File: src/rtl/translater_nch_pkg.sv
// Shared defaults and helpers for the multi-lane translater.
// CNT_W is always derived from HOLD_MAX through clog2.
package translater_nch_pkg;

  localparam int CHANNELS_DEF = 32'd4;
  localparam int WIDTH_DEF    = 32'd8;
  localparam int HOLD_MAX_DEF = 32'd15;

  function automatic int clog2(input int value);
    int result;
    result = 32'd0;
    for (int i = 0; i < 31; i++) begin
      if ((32'd1 << i) < value) result = i + 32'd1;
    end
    return result;
  endfunction

endpackage

File: src/rtl/translater_nch_if.sv
// Lane bus between the VC arbiter side and the QoS buffer side.
// The master drives the controls; the slave (the translater) returns the lane outputs.
interface translater_nch_if
  import translater_nch_pkg::*;
#(
  parameter int CHANNELS = CHANNELS_DEF,
  parameter int WIDTH    = WIDTH_DEF,
  parameter int HOLD_MAX = HOLD_MAX_DEF
) ();

  localparam int CNT_W = clog2(HOLD_MAX + 32'd1);

  logic                      ENB;
  logic [CHANNELS*WIDTH-1:0] in_data;
  logic [CHANNELS-1:0]       in_valid;
  logic [CHANNELS-1:0]       selector;
  logic [CHANNELS-1:0]       bypass_mask;
  logic [CHANNELS*WIDTH-1:0] out_data;
  logic [CHANNELS-1:0]       out_valid;
  logic [CHANNELS-1:0]       stale;
  logic [CHANNELS*CNT_W-1:0] hold_count;

  modport master (
    output ENB, in_data, in_valid, selector, bypass_mask,
    input  out_data, out_valid, stale, hold_count
  );

  modport slave (
    input  ENB, in_data, in_valid, selector, bypass_mask,
    output out_data, out_valid, stale, hold_count
  );

endinterface

File: src/rtl/translater_nch_lane.sv
// One translater lane: data register, capture pulse, saturating hold-age counter
// and a registered stale flag.
module translater_nch_lane
  import translater_nch_pkg::*;
#(
  parameter  int WIDTH    = WIDTH_DEF,
  parameter  int HOLD_MAX = HOLD_MAX_DEF,
  localparam int CNT_W    = clog2(HOLD_MAX + 32'd1)
) (
  input  logic             clk,
  input  logic             reset,
  input  logic             pass,
  input  logic             in_valid,
  input  logic [WIDTH-1:0] in_data,
  output logic [WIDTH-1:0] out_data,
  output logic             out_valid,
  output logic             stale,
  output logic [CNT_W-1:0] hold_count
);

  localparam logic [CNT_W-1:0] CNT_SAT = CNT_W'(HOLD_MAX);

  logic             cap;
  logic [CNT_W-1:0] count_next;

  // Capture decision and next hold age; the age saturates instead of wrapping.
  always_comb begin
    cap        = pass & in_valid;
    count_next = hold_count;
    if (cap) begin
      count_next = {CNT_W{1'b0}};
    end else if (hold_count == CNT_SAT) begin
      count_next = CNT_SAT;
    end else begin
      count_next = hold_count + CNT_W'(1);
    end
  end

  // Lane state; stale is registered from the next age so it never glitches.
  always_ff @(posedge clk) begin
    if (reset) begin
      out_data   <= {WIDTH{1'b0}};
      out_valid  <= 1'b0;
      hold_count <= {CNT_W{1'b0}};
      stale      <= 1'b0;
    end else begin
      if (cap) out_data <= in_data;
      out_valid  <= cap;
      hold_count <= count_next;
      stale      <= (count_next == CNT_SAT);
    end
  end

endmodule

File: src/rtl/translater_nch.sv
// Multi-lane translater: per-lane pass selection (selector when enabled,
// bypass mask otherwise) feeding independent lane instances.
module translater_nch
  import translater_nch_pkg::*;
#(
  parameter int CHANNELS = CHANNELS_DEF,
  parameter int WIDTH    = WIDTH_DEF,
  parameter int HOLD_MAX = HOLD_MAX_DEF
) (
  input  logic              clk,
  input  logic              reset,
  translater_nch_if.slave   bus
);

  localparam int CNT_W = clog2(HOLD_MAX + 32'd1);

  logic [CHANNELS-1:0] pass;
  logic [WIDTH-1:0]    lane_data  [CHANNELS];
  logic                lane_valid [CHANNELS];
  logic                lane_stale [CHANNELS];
  logic [CNT_W-1:0]    lane_count [CHANNELS];

  // Enabled lanes capture on selector=0; disabled lanes follow the bypass mask.
  always_comb begin
    pass = {CHANNELS{1'b0}};
    for (int i = 0; i < CHANNELS; i++) begin
      if (bus.ENB) begin
        pass[i] = ~bus.selector[i];
      end else begin
        pass[i] = bus.bypass_mask[i];
      end
    end
  end

  for (genvar g = 0; g < CHANNELS; g++) begin : g_lane
    translater_nch_lane #(
      .WIDTH    (WIDTH),
      .HOLD_MAX (HOLD_MAX)
    ) u_lane (
      .clk        (clk),
      .reset      (reset),
      .pass       (pass[g]),
      .in_valid   (bus.in_valid[g]),
      .in_data    (bus.in_data[g*WIDTH +: WIDTH]),
      .out_data   (lane_data[g]),
      .out_valid  (lane_valid[g]),
      .stale      (lane_stale[g]),
      .hold_count (lane_count[g])
    );
  end

  // Pack lane registers onto the bus.
  always_comb begin
    bus.out_data   = {(CHANNELS*WIDTH){1'b0}};
    bus.out_valid  = {CHANNELS{1'b0}};
    bus.stale      = {CHANNELS{1'b0}};
    bus.hold_count = {(CHANNELS*CNT_W){1'b0}};
    for (int i = 0; i < CHANNELS; i++) begin
      bus.out_data[i*WIDTH +: WIDTH]   = lane_data[i];
      bus.out_valid[i]                 = lane_valid[i];
      bus.stale[i]                     = lane_stale[i];
      bus.hold_count[i*CNT_W +: CNT_W] = lane_count[i];
    end
  end

endmodule
File: src/flat_wrapper.sv
// flat-port wrapper written by rule: the top's interface ports become plain ports
module translater_nch_flat import translater_nch_pkg::*;
#(
  parameter int CHANNELS = CHANNELS_DEF,
  parameter int WIDTH    = WIDTH_DEF,
  parameter int HOLD_MAX = HOLD_MAX_DEF
)
  (clk, reset, bus_ENB, bus_in_data, bus_in_valid, bus_selector, bus_bypass_mask, bus_out_data, bus_out_valid, bus_stale, bus_hold_count);
  translater_nch_if #(.CHANNELS(CHANNELS), .WIDTH(WIDTH), .HOLD_MAX(HOLD_MAX)) bus_i ();
  input  logic clk;
  input  logic reset;
  input wire logic [$bits(bus_i.ENB)-1:0] bus_ENB;
  input wire logic [$bits(bus_i.in_data)-1:0] bus_in_data;
  input wire logic [$bits(bus_i.in_valid)-1:0] bus_in_valid;
  input wire logic [$bits(bus_i.selector)-1:0] bus_selector;
  input wire logic [$bits(bus_i.bypass_mask)-1:0] bus_bypass_mask;
  output wire logic [$bits(bus_i.out_data)-1:0] bus_out_data;
  output wire logic [$bits(bus_i.out_valid)-1:0] bus_out_valid;
  output wire logic [$bits(bus_i.stale)-1:0] bus_stale;
  output wire logic [$bits(bus_i.hold_count)-1:0] bus_hold_count;
  assign bus_i.ENB = bus_ENB;
  assign bus_i.in_data = bus_in_data;
  assign bus_i.in_valid = bus_in_valid;
  assign bus_i.selector = bus_selector;
  assign bus_i.bypass_mask = bus_bypass_mask;
  assign bus_out_data = bus_i.out_data;
  assign bus_out_valid = bus_i.out_valid;
  assign bus_stale = bus_i.stale;
  assign bus_hold_count = bus_i.hold_count;
  translater_nch #(.CHANNELS(CHANNELS), .WIDTH(WIDTH), .HOLD_MAX(HOLD_MAX)) u_core (.clk(clk), .reset(reset), .bus(bus_i));
endmodule
File: config.mk
export PLATFORM = asap7
export DESIGN_NAME = translater_nch_flat
export DESIGN_NICKNAME = d
export VERILOG_FILES = /design/src/rtl/translater_nch_pkg.sv /design/src/rtl/translater_nch_if.sv /design/src/rtl/translater_nch_lane.sv /design/src/rtl/translater_nch.sv /design/src/flat_wrapper.sv
export SDC_FILE = /design/constraint.sdc
export NUM_CORES = 1
export LEC_CHECK = 0
export ABC_AREA = 0
export BUFFER_PORTS_ARGS = -buffer_cell BUFx4_ASAP7_75t_R
export CAP_MARGIN = 0
export CORE_MARGIN = 0.75
export CORE_UTILIZATION = 45
export CORNER = WC
export DETAILED_ROUTE_END_ITERATION = 8
export HOLD_SLACK_MARGIN = 5.0
export PLACE_DENSITY_LB_ADDON = 0.1
export SETUP_SLACK_MARGIN = 40.0
export SLEW_MARGIN = 20
export SYNTH_ARGS = -nofsm -noshare
export SYNTH_HDL_FRONTEND = slang
export SYNTH_SLANG_ARGS = --single-unit
File: constraint.sdc
# times in ps, capacitances in fF
create_clock -name clk -period 225 [get_ports clk]
set_input_delay 22.5 -clock clk [delete_from_list [all_inputs] [get_ports clk]]
set_output_delay 22.5 -clock clk [all_outputs]
set_load 3 [all_outputs]
==> impl_metrics.csv, run 1 <==
group,metric,value,unit
run_status,status,"finished with violations",
run_status,violations,"setup timing",
clock_network,clk_pin_slew,77,ps
grt,use_m4,4.536,%
route,drcViolationCount,0,
clock_network,cts_tree,"built",
yosys,post_synth_fa_ha_maj_area_fraction,0,%
placed_design,place_congestion,0.5198,
setup_path,crit_type,"flip-flop to flip-flop",
route,wl_per_cell,1.647,µm
grt,grt_pass1_wl,1328,µm
yosys,ys_seq_area_share,49.60,%
final_layout,final.fill_count,257,
pwr,p_comb_share,29.7,%
grt,top_usage_layer,"M2",
timing,layout_setup_ws,-47.76,ps
yosys,synth_comb_area_leader,"compound AO/OA/AOI/OAI gates",
clock_network,cts_root_buf,"BUFx2",
final_layout,layout.cells.non_filler,555,
floorplan,rows,31,
pwr,powerDensity,8251,mW/mm²
grt,grt_max_degree,17,
setup_path,startpoint,"u_core.g_lane[2].u_lane.hold_count[0]$_SDFF_PP0_",
final_layout,antenna_cells,0,
floorplan,die-area,101.1,µm²
floorplan,coreArea,71.41,µm²
grt,grt_use_total,10.26,%
final_layout,final_area,61.29,µm²
timing,tightest_slew,103.9,ps
route,drt_pass1_iterations,4,
route,routed_wl,914,µm
yosys,yosys_warnings,1,
hold_path,hold_path_class,"input port to flip-flop",
yosys,synth_cell_types,21,
timing,finalHoldViolCount,0,
route,via_count,3081,
clock_network,cts_buffer_depth,2,
timing,max_clock_freq,3.666,GHz
grt,grtUsagem3,20.58,%
floorplan,ioPinCount,103,
pwr,sequentialPowerShare,49.9,%
pwr,netSwitchingPower,0.0001322,W
floorplan,start_util,46.10,%
final_layout,drive_above_1_share,80.53,%
run,maxCapViolCount,0,
setup_path,r2r-end,"u_core.g_lane[2].u_lane.hold_count[1]$_SDFF_PP0_",
pwr,p_clk_share,20.4,%
yosys,synth_xor_area_share,0,%
placed_design,placed_cell_area,44.35,µm²
setup_path,cp_data_required_time,315,ps
final_layout,utilization,85.83,%
clock_network,cts_buffers,5,
final_layout,fin_nets,539,
clock_network,htreeDepth,2,
timing,relSlewSlack,67.54,%
grt,gr-total-overflow,0,
grt,grt_use_m2,21.14,%
setup_path,r2r_slack,-48,ps
yosys,synth_cells,239,
floorplan,chipHeight,10.05,µm
setup_path,rr_worst_depth,4,
route,vias_per_cell,5.551,
floorplan,die_x,10.05,µm
pwr,swShare,26.13,%
pwr,leakagePower,1133,nW
route,first_iter_violations,29,
yosys,yosys.area_share.simple,13.64,%
placed_design,dp.cells,393,
pwr,p_total,0.0005058,W
route,ant_nets,0,
setup_path,critical_path_arrival,362,ps
yosys,synth-compound-area-share,21.79,%
yosys,ys_ff_latch,56,
clock_network,clk_latency,89,ps
yosys,synth_nets,286,
yosys,synth_area,32.92,µm²
clock_network,clock-sinks,56,
timing,finClkSkew,9.381,ps
setup_path,critPathCapture,"u_core.g_lane[2].u_lane.hold_count[1]$_SDFF_PP0_",
final_layout,syn2layout_area_growth,86.18,%
timing,slew_viol_final,0,
pwr,p_int,0.0003725,W
setup_path,start_kind,"flip-flop",
setup_path,crit_path_max_fanout,3,
timing,finalHoldWorstSlack,10.93,ps
timing,setup_viol_count_final,78,
placed_design,io_buffer_count,102,
grt,grt_pass1_vias,3045,
timing,fin_crit_sh,121.2,%
timing,min_period,272.8,ps
setup_path,regToRegStartpoint,"u_core.g_lane[2].u_lane.hold_count[0]$_SDFF_PP0_",
yosys,syn_area_per_cell,0.1377,µm²
pwr,ir_drop,2.641,mV
timing,rsz0062_at_grt,"true",
setup_path,end_kind,"flip-flop",
placed_design,hpwlAfterDp,440.5,µm
==> layer usage <==
| layer | wire length, µm | vias to the layer above |
|---|---|---|
| M4 | 96 | 53 |
| M7 | 0 | - |
| M6 | 0 | 0 |
| M5 | 45 | 0 |
| M2 | 328 | 1576 |
| M3 | 444 | 197 |
| M1 | - | 1255 |
==> Yosys cell counts <==
library cell  count  share of area, %
BUFx6f            4               1.8
NAND2x1           8               2.1
BUFx2            10               2.2
AND2x2            6               1.6
OR2x2             4               1.1
AO21x1            4               1.1
AO22x2           32                14
OR2x4             4               1.4
AND2x4            2              0.89
AND4x1            4               1.2
AND3x1           11               2.9
BUFx3             2              0.53
NOR2x1            4               1.1
BUFx12f           1              0.80
OR3x1             5               1.3
BUFx4f            4               1.4
OA31x2            4               2.7
INVx1            62               8.2
OA211x2           4               1.4
DFFHQNx1         56                50
OA21x2            8               2.5
==> power groups by stage <==
stage / combinational [W] / clock [W] / sequential (W)
6_report: 0.000150 / 0.000103 / 0.000252
2_1_floorplan: 0.0000549 / 0 / 0.000259
5_1_grt: 0.000156 / 0.000110 / 0.000253
4_1_cts: 0.000134 / 0.000104 / 0.000250
3_5_place_dp: 0.0000896 / 0 / 0.000260
3_3_place_gp: 0.0000893 / 0 / 0.000260
==> what timing repair did <==
item                       CTS  global route
hold buffers                69             1
setup endpoints to repair  100           103
resized for setup          162            77
pin swaps                    6             6
setup buffers               56            28
hold endpoints to repair    34             1
==> flip-flops by register name, summed over array words and instances, names as in the netlist <==
register / cells
u_core.g_lane.u_lane.hold_count: 16
u_core.g_lane.u_lane.out_valid: 4
u_core.g_lane.u_lane.stale: 4
u_core.g_lane.u_lane.out_data: 32
==> cell usage in the layout, fill, tap and decap left out <==
cell type   n
AND2x2      6
AND2x4      2
AND3x1     10
AND3x4      1
AND4x1      1
AND4x2      3
AO21x1      4
AO22x2     32
BUFx2      92
BUFx3      63
BUFx4      46
BUFx4f      2
BUFx6f     71
DFFHQNx1   56
INVx1      14
INVx2      48
INVx3       1
NAND2x1     4
NAND2x2     4
NOR2x1      2
NOR2x2      2
OA211x2     4
OA21x2      8
OA31x2      4
OR2x2       4
OR2x4       4
OR3x1       5
==> critical path, cell delays in order, from the launching register on <==
cell and delay [ps]:
DFFHQNx1 106, BUFx3 39, OR2x2 40, AO21x1 34, OA211x2 54
==> layout make-up <==
type	instances	area (µm²)	area share, %
Clock buffer	7	0.5978	0.9753
Clock inverter	1	0.07290	0.1189
Inverter	62	3.412	5.566
Multi-Input combinational cell	100	12.17	19.86
Sequential cell	56	16.33	26.64
Tap cell	62	1.808	2.950
Timing Repair Buffer	267	26.90	43.89
==> worst min-delay path by stage <==
stage                               start  depth (start not counted)  slack (ps)                                          endpoint
after global routing      bus_in_valid[0]                          3           8      u_core.g_lane[0].u_lane.out_valid$_SDFF_PP0_
after floorplan            bus_in_data[1]                          1          35  u_core.g_lane[0].u_lane.out_data[1]$_SDFFE_PP0P_
after CTS                 bus_in_valid[0]                          3           9      u_core.g_lane[0].u_lane.out_valid$_SDFF_PP0_
after global placement    bus_in_data[29]                          2          73  u_core.g_lane[3].u_lane.out_data[5]$_SDFFE_PP0P_
final                     bus_in_valid[0]                          3          11      u_core.g_lane[0].u_lane.out_valid$_SDFF_PP0_
after detailed placement  bus_in_data[25]                          2          73  u_core.g_lane[3].u_lane.out_data[1]$_SDFFE_PP0P_
==> logic make-up after synthesis <==
logic type,count (synthesis)
DFF,56
buffers and inverters,83
AOI/OAI and AO/OA,52
and+or+nand+nor,48
==> through the flow <==
step                setup WS (ps)  TNS, ps
floorplan                  -21.50   -88.73
global placement           -68.21    -2928
detailed placement         -69.30    -3019
CTS                        -47.96    -2440
global route               -61.34    -3317
finish                     -47.76    -2523
Note: power is estimated with default switching activity, not from simulation.
==> run 2, diff against run 1 <==
==> constraint.sdc (replaced) <==
# times in ps, capacitances in fF
create_clock -name clk -period 225 [get_ports clk]
set_input_delay 45 -clock clk [delete_from_list [all_inputs] [get_ports clk]]
set_output_delay 45 -clock clk [all_outputs]
set_load 3 [all_outputs]
==> run 2 against run 1 <==
  * The flow still finishes with violations (setup timing)
  * Final area fell by 1.6%
  * Critical path depth fell by 2
  * Non-clock buffer count fell by 32
  * Count of clock-buffer cells in the layout rose by 1
  * Sequential power barely moved
  * Routed wire length fell by 0.11%
  * Total power fell by 1.0%
  * Register-to-register slack got worse by 14 ps
  * Combinational power barely moved
  * Maximum frequency fell by 7.0%
  * Utilization fell by 1.4 points
  * Highest routed layer unchanged
==> impl_metrics.csv, run 2 (synthesis gave the netlist of run 1 again) <==
group,metric,value,unit
setup_path,crit_path_max_fanout,3,
clock_network,htreeDepth,2,
setup_path,rr_worst_depth,5,
final_layout,drive_above_1_share,78.89,%
pwr,p_int,0.0003683,W
final_layout,regMostFlops,"u_core.g_lane.u_lane.out_data",
clock_network,clk_pin_slew,77,ps
grt,grt_pass1_vias,2932,
setup_path,r2r-end,"u_core.g_lane[1].u_lane.hold_count[1]$_SDFF_PP0_",
setup_path,crit_family,"flip-flops",
clock_network,cts_buffer_depth,2,
clock_network,cts_root_buf,"BUFx2",
pwr,leakagePower,1110,nW
timing,rsz0062_at_grt,"true",
setup_path,startpoint,"u_core.g_lane[2].u_lane.hold_count[0]$_SDFF_PP0_",
timing,finalHoldWorstSlack,12.37,ps
pwr,p_clk_share,20.0,%
floorplan,chipHeight,10.05,µm
setup_path,worst-path-stages,2,
timing,relSlewSlack,70.96,%
placed_design,pre_cts_ws,-109.3,ps
setup_path,cp_data_required_time,180,ps
floorplan,start_util,46.10,%
hold_path,holdCritStartpoint,"bus_in_data[12]",
placed_design,hpwlAfterDp,449.9,µm
final_layout,syn2layout_area_growth,83.21,%
setup_path,critPathCapture,"bus_hold_count[8]",
setup_path,crit_slowest_cell,"DFFHQNx1",
final_layout,final_common_cell,"BUFx6f",
placed_design,io_buffer_count,102,
grt,grt_max_degree,16,
clock_network,cts_buffers,5,
hold_path,hold_path_class,"input port to flip-flop",
floorplan,coreArea,71.41,µm²
route,drcViolationCount,0,
clock_network,cts_tree,"built",
grt,gr-total-overflow,0,
setup_path,cp_slowest_stage_delay,104,ps
timing,tightest_slew,92.93,ps
pwr,netSwitchingPower,0.0001311,W
timing,max_clock_freq,3.410,GHz
route,first_iter_violations,29,
grt,grt_use_total,9.969,%
final_layout,antenna_cells,0,
pwr,swShare,26.20,%
timing,slew_viol_final,0,
route,ant_nets,0,
route,wl_per_cell,1.719,µm
pwr,p_total,0.0005006,W
run,maxCapViolCount,0,
floorplan,rows,31,
setup_path,start_kind,"flip-flop",
run_status,violations,"setup timing",
timing,layout_setup_ws,-68.23,ps
pwr,sequentialPowerShare,50.4,%
pwr,ir_drop,2.934,mV
final_layout,top_regs,"u_core.g_lane.u_lane.out_data: 32 flops, u_core.g_lane.u_lane.hold_count: 16 flops",
setup_path,r2r_slack,-62,ps
setup_path,regToRegStartpoint,"u_core.g_lane[1].u_lane.hold_count[0]$_SDFF_PP0_",
clock_network,clock-sinks,56,
pwr,p_comb_share,29.7,%
final_layout,layout_common_cells,"BUFx6f, BUFx3, BUFx2",
route,via_count,3046,
route,routed_wl,913,µm
hold_path,min_path_cells,3,
route,drt_pass1_iterations,3,
grt,grt_pass1_wl,1267,µm
floorplan,die_x,10.05,µm
timing,setup_viol_count_final,76,
floorplan,ioPinCount,103,
setup_path,critical_path_arrival,248,ps
final_layout,largest_reg_flops,32,
timing,min_period,293.2,ps
route,vias_per_cell,5.736,
setup_path,path_buf_inv,2,
run_status,status,"finished with violations",
clock_network,clk_latency,88,ps
pwr,powerDensity,8299,mW/mm²
timing,fin_crit_sh,130.3,%
floorplan,die-area,101.1,µm²
setup_path,cp_cell_sequence,"INVx2 -> BUFx6f",
final_layout,fin_nets,515,
timing,finalHoldViolCount,0,
setup_path,crit_type,"flip-flop to primary output",
timing,finClkSkew,10.28,ps
setup_path,end_kind,"primary output",
placed_design,place_congestion,0.5395,
[run 2: layout make-up]
| type | count | area, µm² |
|---|---|---|
| inverter | 62 | 3.412 |
| fill | 296 | 11.10 |
| multi-input combinational | 108 | 13.47 |
| timing repair buffer | 235 | 24.67 |
| clock buffer | 8 | 0.6269 |
| sequential | 56 | 16.33 |
| tap | 62 | 1.808 |
[run 2: worst min path at each step]
stage / endpoint
3_5_place_dp: u_core.g_lane[2].u_lane.out_data[6]$_SDFFE_PP0P_
5_1_grt: u_core.g_lane[1].u_lane.out_data[4]$_SDFFE_PP0P_
6_report: u_core.g_lane[1].u_lane.out_data[4]$_SDFFE_PP0P_
3_3_place_gp: u_core.g_lane[2].u_lane.out_data[6]$_SDFFE_PP0P_
2_1_floorplan: u_core.g_lane[0].u_lane.out_data[1]$_SDFFE_PP0P_
4_1_cts: u_core.g_lane[2].u_lane.out_data[0]$_SDFFE_PP0P_
[run 2: what timing repair did]
item                                    in CTS  in global routing
setup buffers                               55                 35
endpoints found under the setup margin     111                105
hold buffers                                34                  0
gates cloned                                 6                  2
pin swaps                                    9                 25
resized for setup                          170                 79
hold endpoints to repair                    33                  0
[run 2: routing by layer]
metal / track usage [%] / routed length, µm
M3: 20.77 / 464
M2: 20.04 / 329
M6: 0 / 0
M4: 3.310 / 63
M7: 0 / 0
M5: 4.433 / 56
[run 2: through the flow]
stage	utilization, %	TNS [ps]	cell area, µm²	cells
after floorplan	-	-248.7	33.77	239
after global placement	61.96	-4605	44.25	391
after detailed placement	61.96	-4727	44.25	391
after CTS	78.11	-3602	55.78	494
after global routing	84.46	-4703	60.32	531
final	84.46	-3875	60.32	531
[run 2: power by group through the flow]
stage / Sequential, W / Clock (W) / Combinational, W
finish: 0.000252 / 0.000100 / 0.000148
global route: 0.000253 / 0.000107 / 0.000154
floorplan: 0.000259 / 0 / 0.0000550
global placement: 0.000260 / 0 / 0.0000889
detailed placement: 0.000260 / 0 / 0.0000893
CTS: 0.000250 / 0.000101 / 0.000131
[run 2: worst reg2reg max path, stage by stage, from the launching register on]
cell	delay, ps
DFFHQNx1	103
BUFx3	39
BUFx6f	25
OR2x2	40
AO21x1	35
OA211x2	52
==> run 3, diff against run 2 <==
- TNS_END_PERCENT: default -> 5
==> run 3 against run 2 <==
  * Utilization fell by 12 points
  * The run still ends with setup timing unresolved
  * Count of clock-buffer cells in the layout down 1
  * Critical path depth stayed put
  * Total power is 5.3% lower
  * Sequential power about the same
  * First-iteration DRC count increased by 41%
  * Highest routed layer unchanged
  * Critical endpoint is now bus_hold_count[4]
==> impl_metrics.csv, run 3 (synthesis gave the netlist of run 1 again) <==
group,metric,value,unit
floorplan,die_x,10.05,µm
pwr,powerDensity,9098,mW/mm²
final_layout,layout_common_cells,"BUFx2, BUFx6f, DFFHQNx1",
grt,gr-total-overflow,0,
timing,fin_crit_sh,131.1,%
placed_design,placed_cell_area,43.58,µm²
timing,finClkSkew,10.97,ps
setup_path,r2r_slack,-60,ps
final_layout,final.fill_count,333,
setup_path,critical_path_arrival,250,ps
timing,finalHoldWorstSlack,10.39,ps
route,vias_per_cell,5.465,
final_layout,largest_reg_flops,32,
route,drt_pass1_iterations,2,
timing,min_period,294.9,ps
route,via_count,2503,
setup_path,start_kind,"flip-flop",
route,wl_per_cell,1.437,µm
floorplan,chipHeight,10.05,µm
pwr,ir_drop,3.409,mV
setup_path,end_kind,"primary output",
setup_path,crit_family,"flip-flops",
setup_path,r2r-end,"u_core.g_lane[2].u_lane.hold_count[1]$_SDFF_PP0_",
clock_network,cts_root_buf,"BUFx2",
pwr,leakagePower,889.2,nW
timing,setup_viol_count_final,76,
setup_path,worst-path-stages,2,
run_status,violations,"setup timing",
clock_network,clk_latency,87,ps
floorplan,die-area,101.1,µm²
route,drcViolationCount,0,
final_layout,fin_nets,442,
hold_path,hold_path_class,"input port to flip-flop",
timing,finalHoldViolCount,0,
route,ant_nets,0,
setup_path,cp_slowest_stage_delay,96,ps
route,wl_m3,319,µm
timing,layout_setup_ws,-69.89,ps
pwr,p_clk_share,22.6,%
floorplan,rows,31,
setup_path,cp_cell_sequence,"INVx1 -> BUFx4f",
setup_path,crit_type,"flip-flop to primary output",
setup_path,cp_data_required_time,180,ps
final_layout,final_area,52.09,µm²
clock_network,cts_buffer_depth,2,
timing,slew_viol_final,0,
timing,rsz0062_at_grt,"true",
timing,max_clock_freq,3.391,GHz
placed_design,place_congestion,0.5284,
floorplan,start_util,46.10,%
route,m2Wirelength,237,µm
final_layout,drive_above_1_share,73.74,%
clock_network,cts_buffers,5,
setup_path,crit_slowest_cell,"DFFHQNx1",
floorplan,coreArea,71.41,µm²
clock_network,cts_tree,"built",
setup_path,rr_worst_depth,5,
route,routed_wl,658,µm
route,first_iter_violations,41,
final_layout,syn2layout_area_growth,58.24,%
route,dr_wl_m4,57,µm
final_layout,final_common_cell,"BUFx2",
grt,grt_max_degree,17,
pwr,swShare,25.34,%
timing,relSlewSlack,75.62,%
setup_path,critPathCapture,"bus_hold_count[4]",
final_layout,top_regs,"u_core.g_lane.u_lane.out_data: 32 flops, u_core.g_lane.u_lane.hold_count: 16 flops",
final_layout,regMostFlops,"u_core.g_lane.u_lane.out_data",
setup_path,path_buf_inv,2,
grt,grt_pass1_wl,1072,µm
grt,grt_use_total,8.200,%
setup_path,crit_path_max_fanout,3,
clock_network,clk_pin_slew,70,ps
setup_path,regToRegStartpoint,"u_core.g_lane[2].u_lane.hold_count[0]$_SDFF_PP0_",
clock_network,htreeDepth,2,
pwr,p_comb_share,24.3,%
pwr,p_int,0.0003530,W
placed_design,hpwlAfterDp,441.5,µm
floorplan,ioPinCount,103,
final_layout,antenna_cells,0,
run,maxCapViolCount,0,
grt,grt_pass1_vias,2603,
pwr,sequentialPowerShare,53.1,%
run_status,status,"finished with violations",
clock_network,clock-sinks,56,
pwr,netSwitchingPower,0.0001201,W
setup_path,startpoint,"u_core.g_lane[1].u_lane.hold_count[0]$_SDFF_PP0_",
timing,tightest_slew,78.01,ps
placed_design,io_buffer_count,102,
==> run 3: changes by cell type in the layout (fill, tap and decap cells not counted), moves of 3 or more <==
cell | previous run | this run
BUFx3 | 64 | 13
BUFx6f | 72 | 57
AND4x1 | 4 | 0
NAND2x1 | 4 | 8
NAND2x2 | 4 | 0
OA31x2 | 8 | 4
NOR2x1 | 1 | 4
NOR2x2 | 3 | 0
==> run 3: worst min-delay path by stage <==
stage / start / end / slack, ps / cells after the start
floorplan: bus_in_data[0] / u_core.g_lane[0].u_lane.out_data[0]$_SDFFE_PP0P_ / 58 / 1
global placement: u_core.g_lane[0].u_lane.out_data[6]$_SDFFE_PP0P_ / u_core.g_lane[0].u_lane.out_data[6]$_SDFFE_PP0P_ / 94 / 2
detailed placement: u_core.g_lane[2].u_lane.out_data[7]$_SDFFE_PP0P_ / u_core.g_lane[2].u_lane.out_data[7]$_SDFFE_PP0P_ / 94 / 2
CTS: bus_selector[2] / u_core.g_lane[2].u_lane.out_valid$_SDFF_PP0_ / 7 / 3
global route: bus_in_data[2] / u_core.g_lane[0].u_lane.out_data[2]$_SDFFE_PP0P_ / 6 / 3
finish: bus_selector[1] / u_core.g_lane[1].u_lane.out_valid$_SDFF_PP0_ / 10 / 3
==> run 3: worst register-to-register path: cells and delay by family, from the launching register on <==
family,cells,stage delay [ps]
simple gates,1,39
flops,1,103
buf+inv,2,67
compound gates,2,86
==> run 3: through the flow <==
step / power (W) / TNS (ps) / util (%) / worst slack [ps] / cells
after detailed placement: 0.0003463 / -4225 / 61.02 / -88.13 / 390
after CTS: 0.0004704 / -3593 / 71.19 / -76.76 / 449
after floorplan: 0.0003116 / -337.2 / - / -21.65 / 239
after global routing: 0.0004871 / -4637 / 72.95 / -80.61 / 458
final: 0.0004740 / -3760 / 72.95 / -69.89 / 458
after global placement: 0.0003459 / -4166 / 61.02 / -85.17 / 390
==> run 3: power by group through the flow <==
stage	clock network (W)	registers, W	logic [W]
global route	0.000115	0.000253	0.000120
global placement	0	0.000259	0.0000864
CTS	0.000109	0.000251	0.000111
floorplan	0	0.000259	0.0000525
detailed placement	0	0.000259	0.0000868
finish	0.000107	0.000252	0.000115
==> run 3: repair_timing <==
action,CTS,global route
pin swaps,4,2
hold endpoints to repair,35,1
cloned,0,0
setup buffers,15,8
gates resized for setup,142,32
endpoints found under the setup margin,109,76
hold buffers,36,1
==> run 3: layer usage <==
metal	track usage (%)	share of wire, %	up-vias
M1	-	-	1061
M2	15.94	36	1222
M4	3.555	8.7	66
M6	0	0	0
M3	16.90	48	154
M7	0	0	-
M5	3.623	6.5	0
==> run 3: layout make-up <==
class | instances | area [µm²] | area share, %
timing repair buffer | 170 | 18.14 | 34.82
sequential | 56 | 16.33 | 31.35
multi-input combinational | 100 | 11.72 | 22.50
inverter | 62 | 3.383 | 6.493
tap | 62 | 1.808 | 3.470
clock buffer | 7 | 0.6415 | 1.231
clock inverter | 1 | 0.07290 | 0.1399
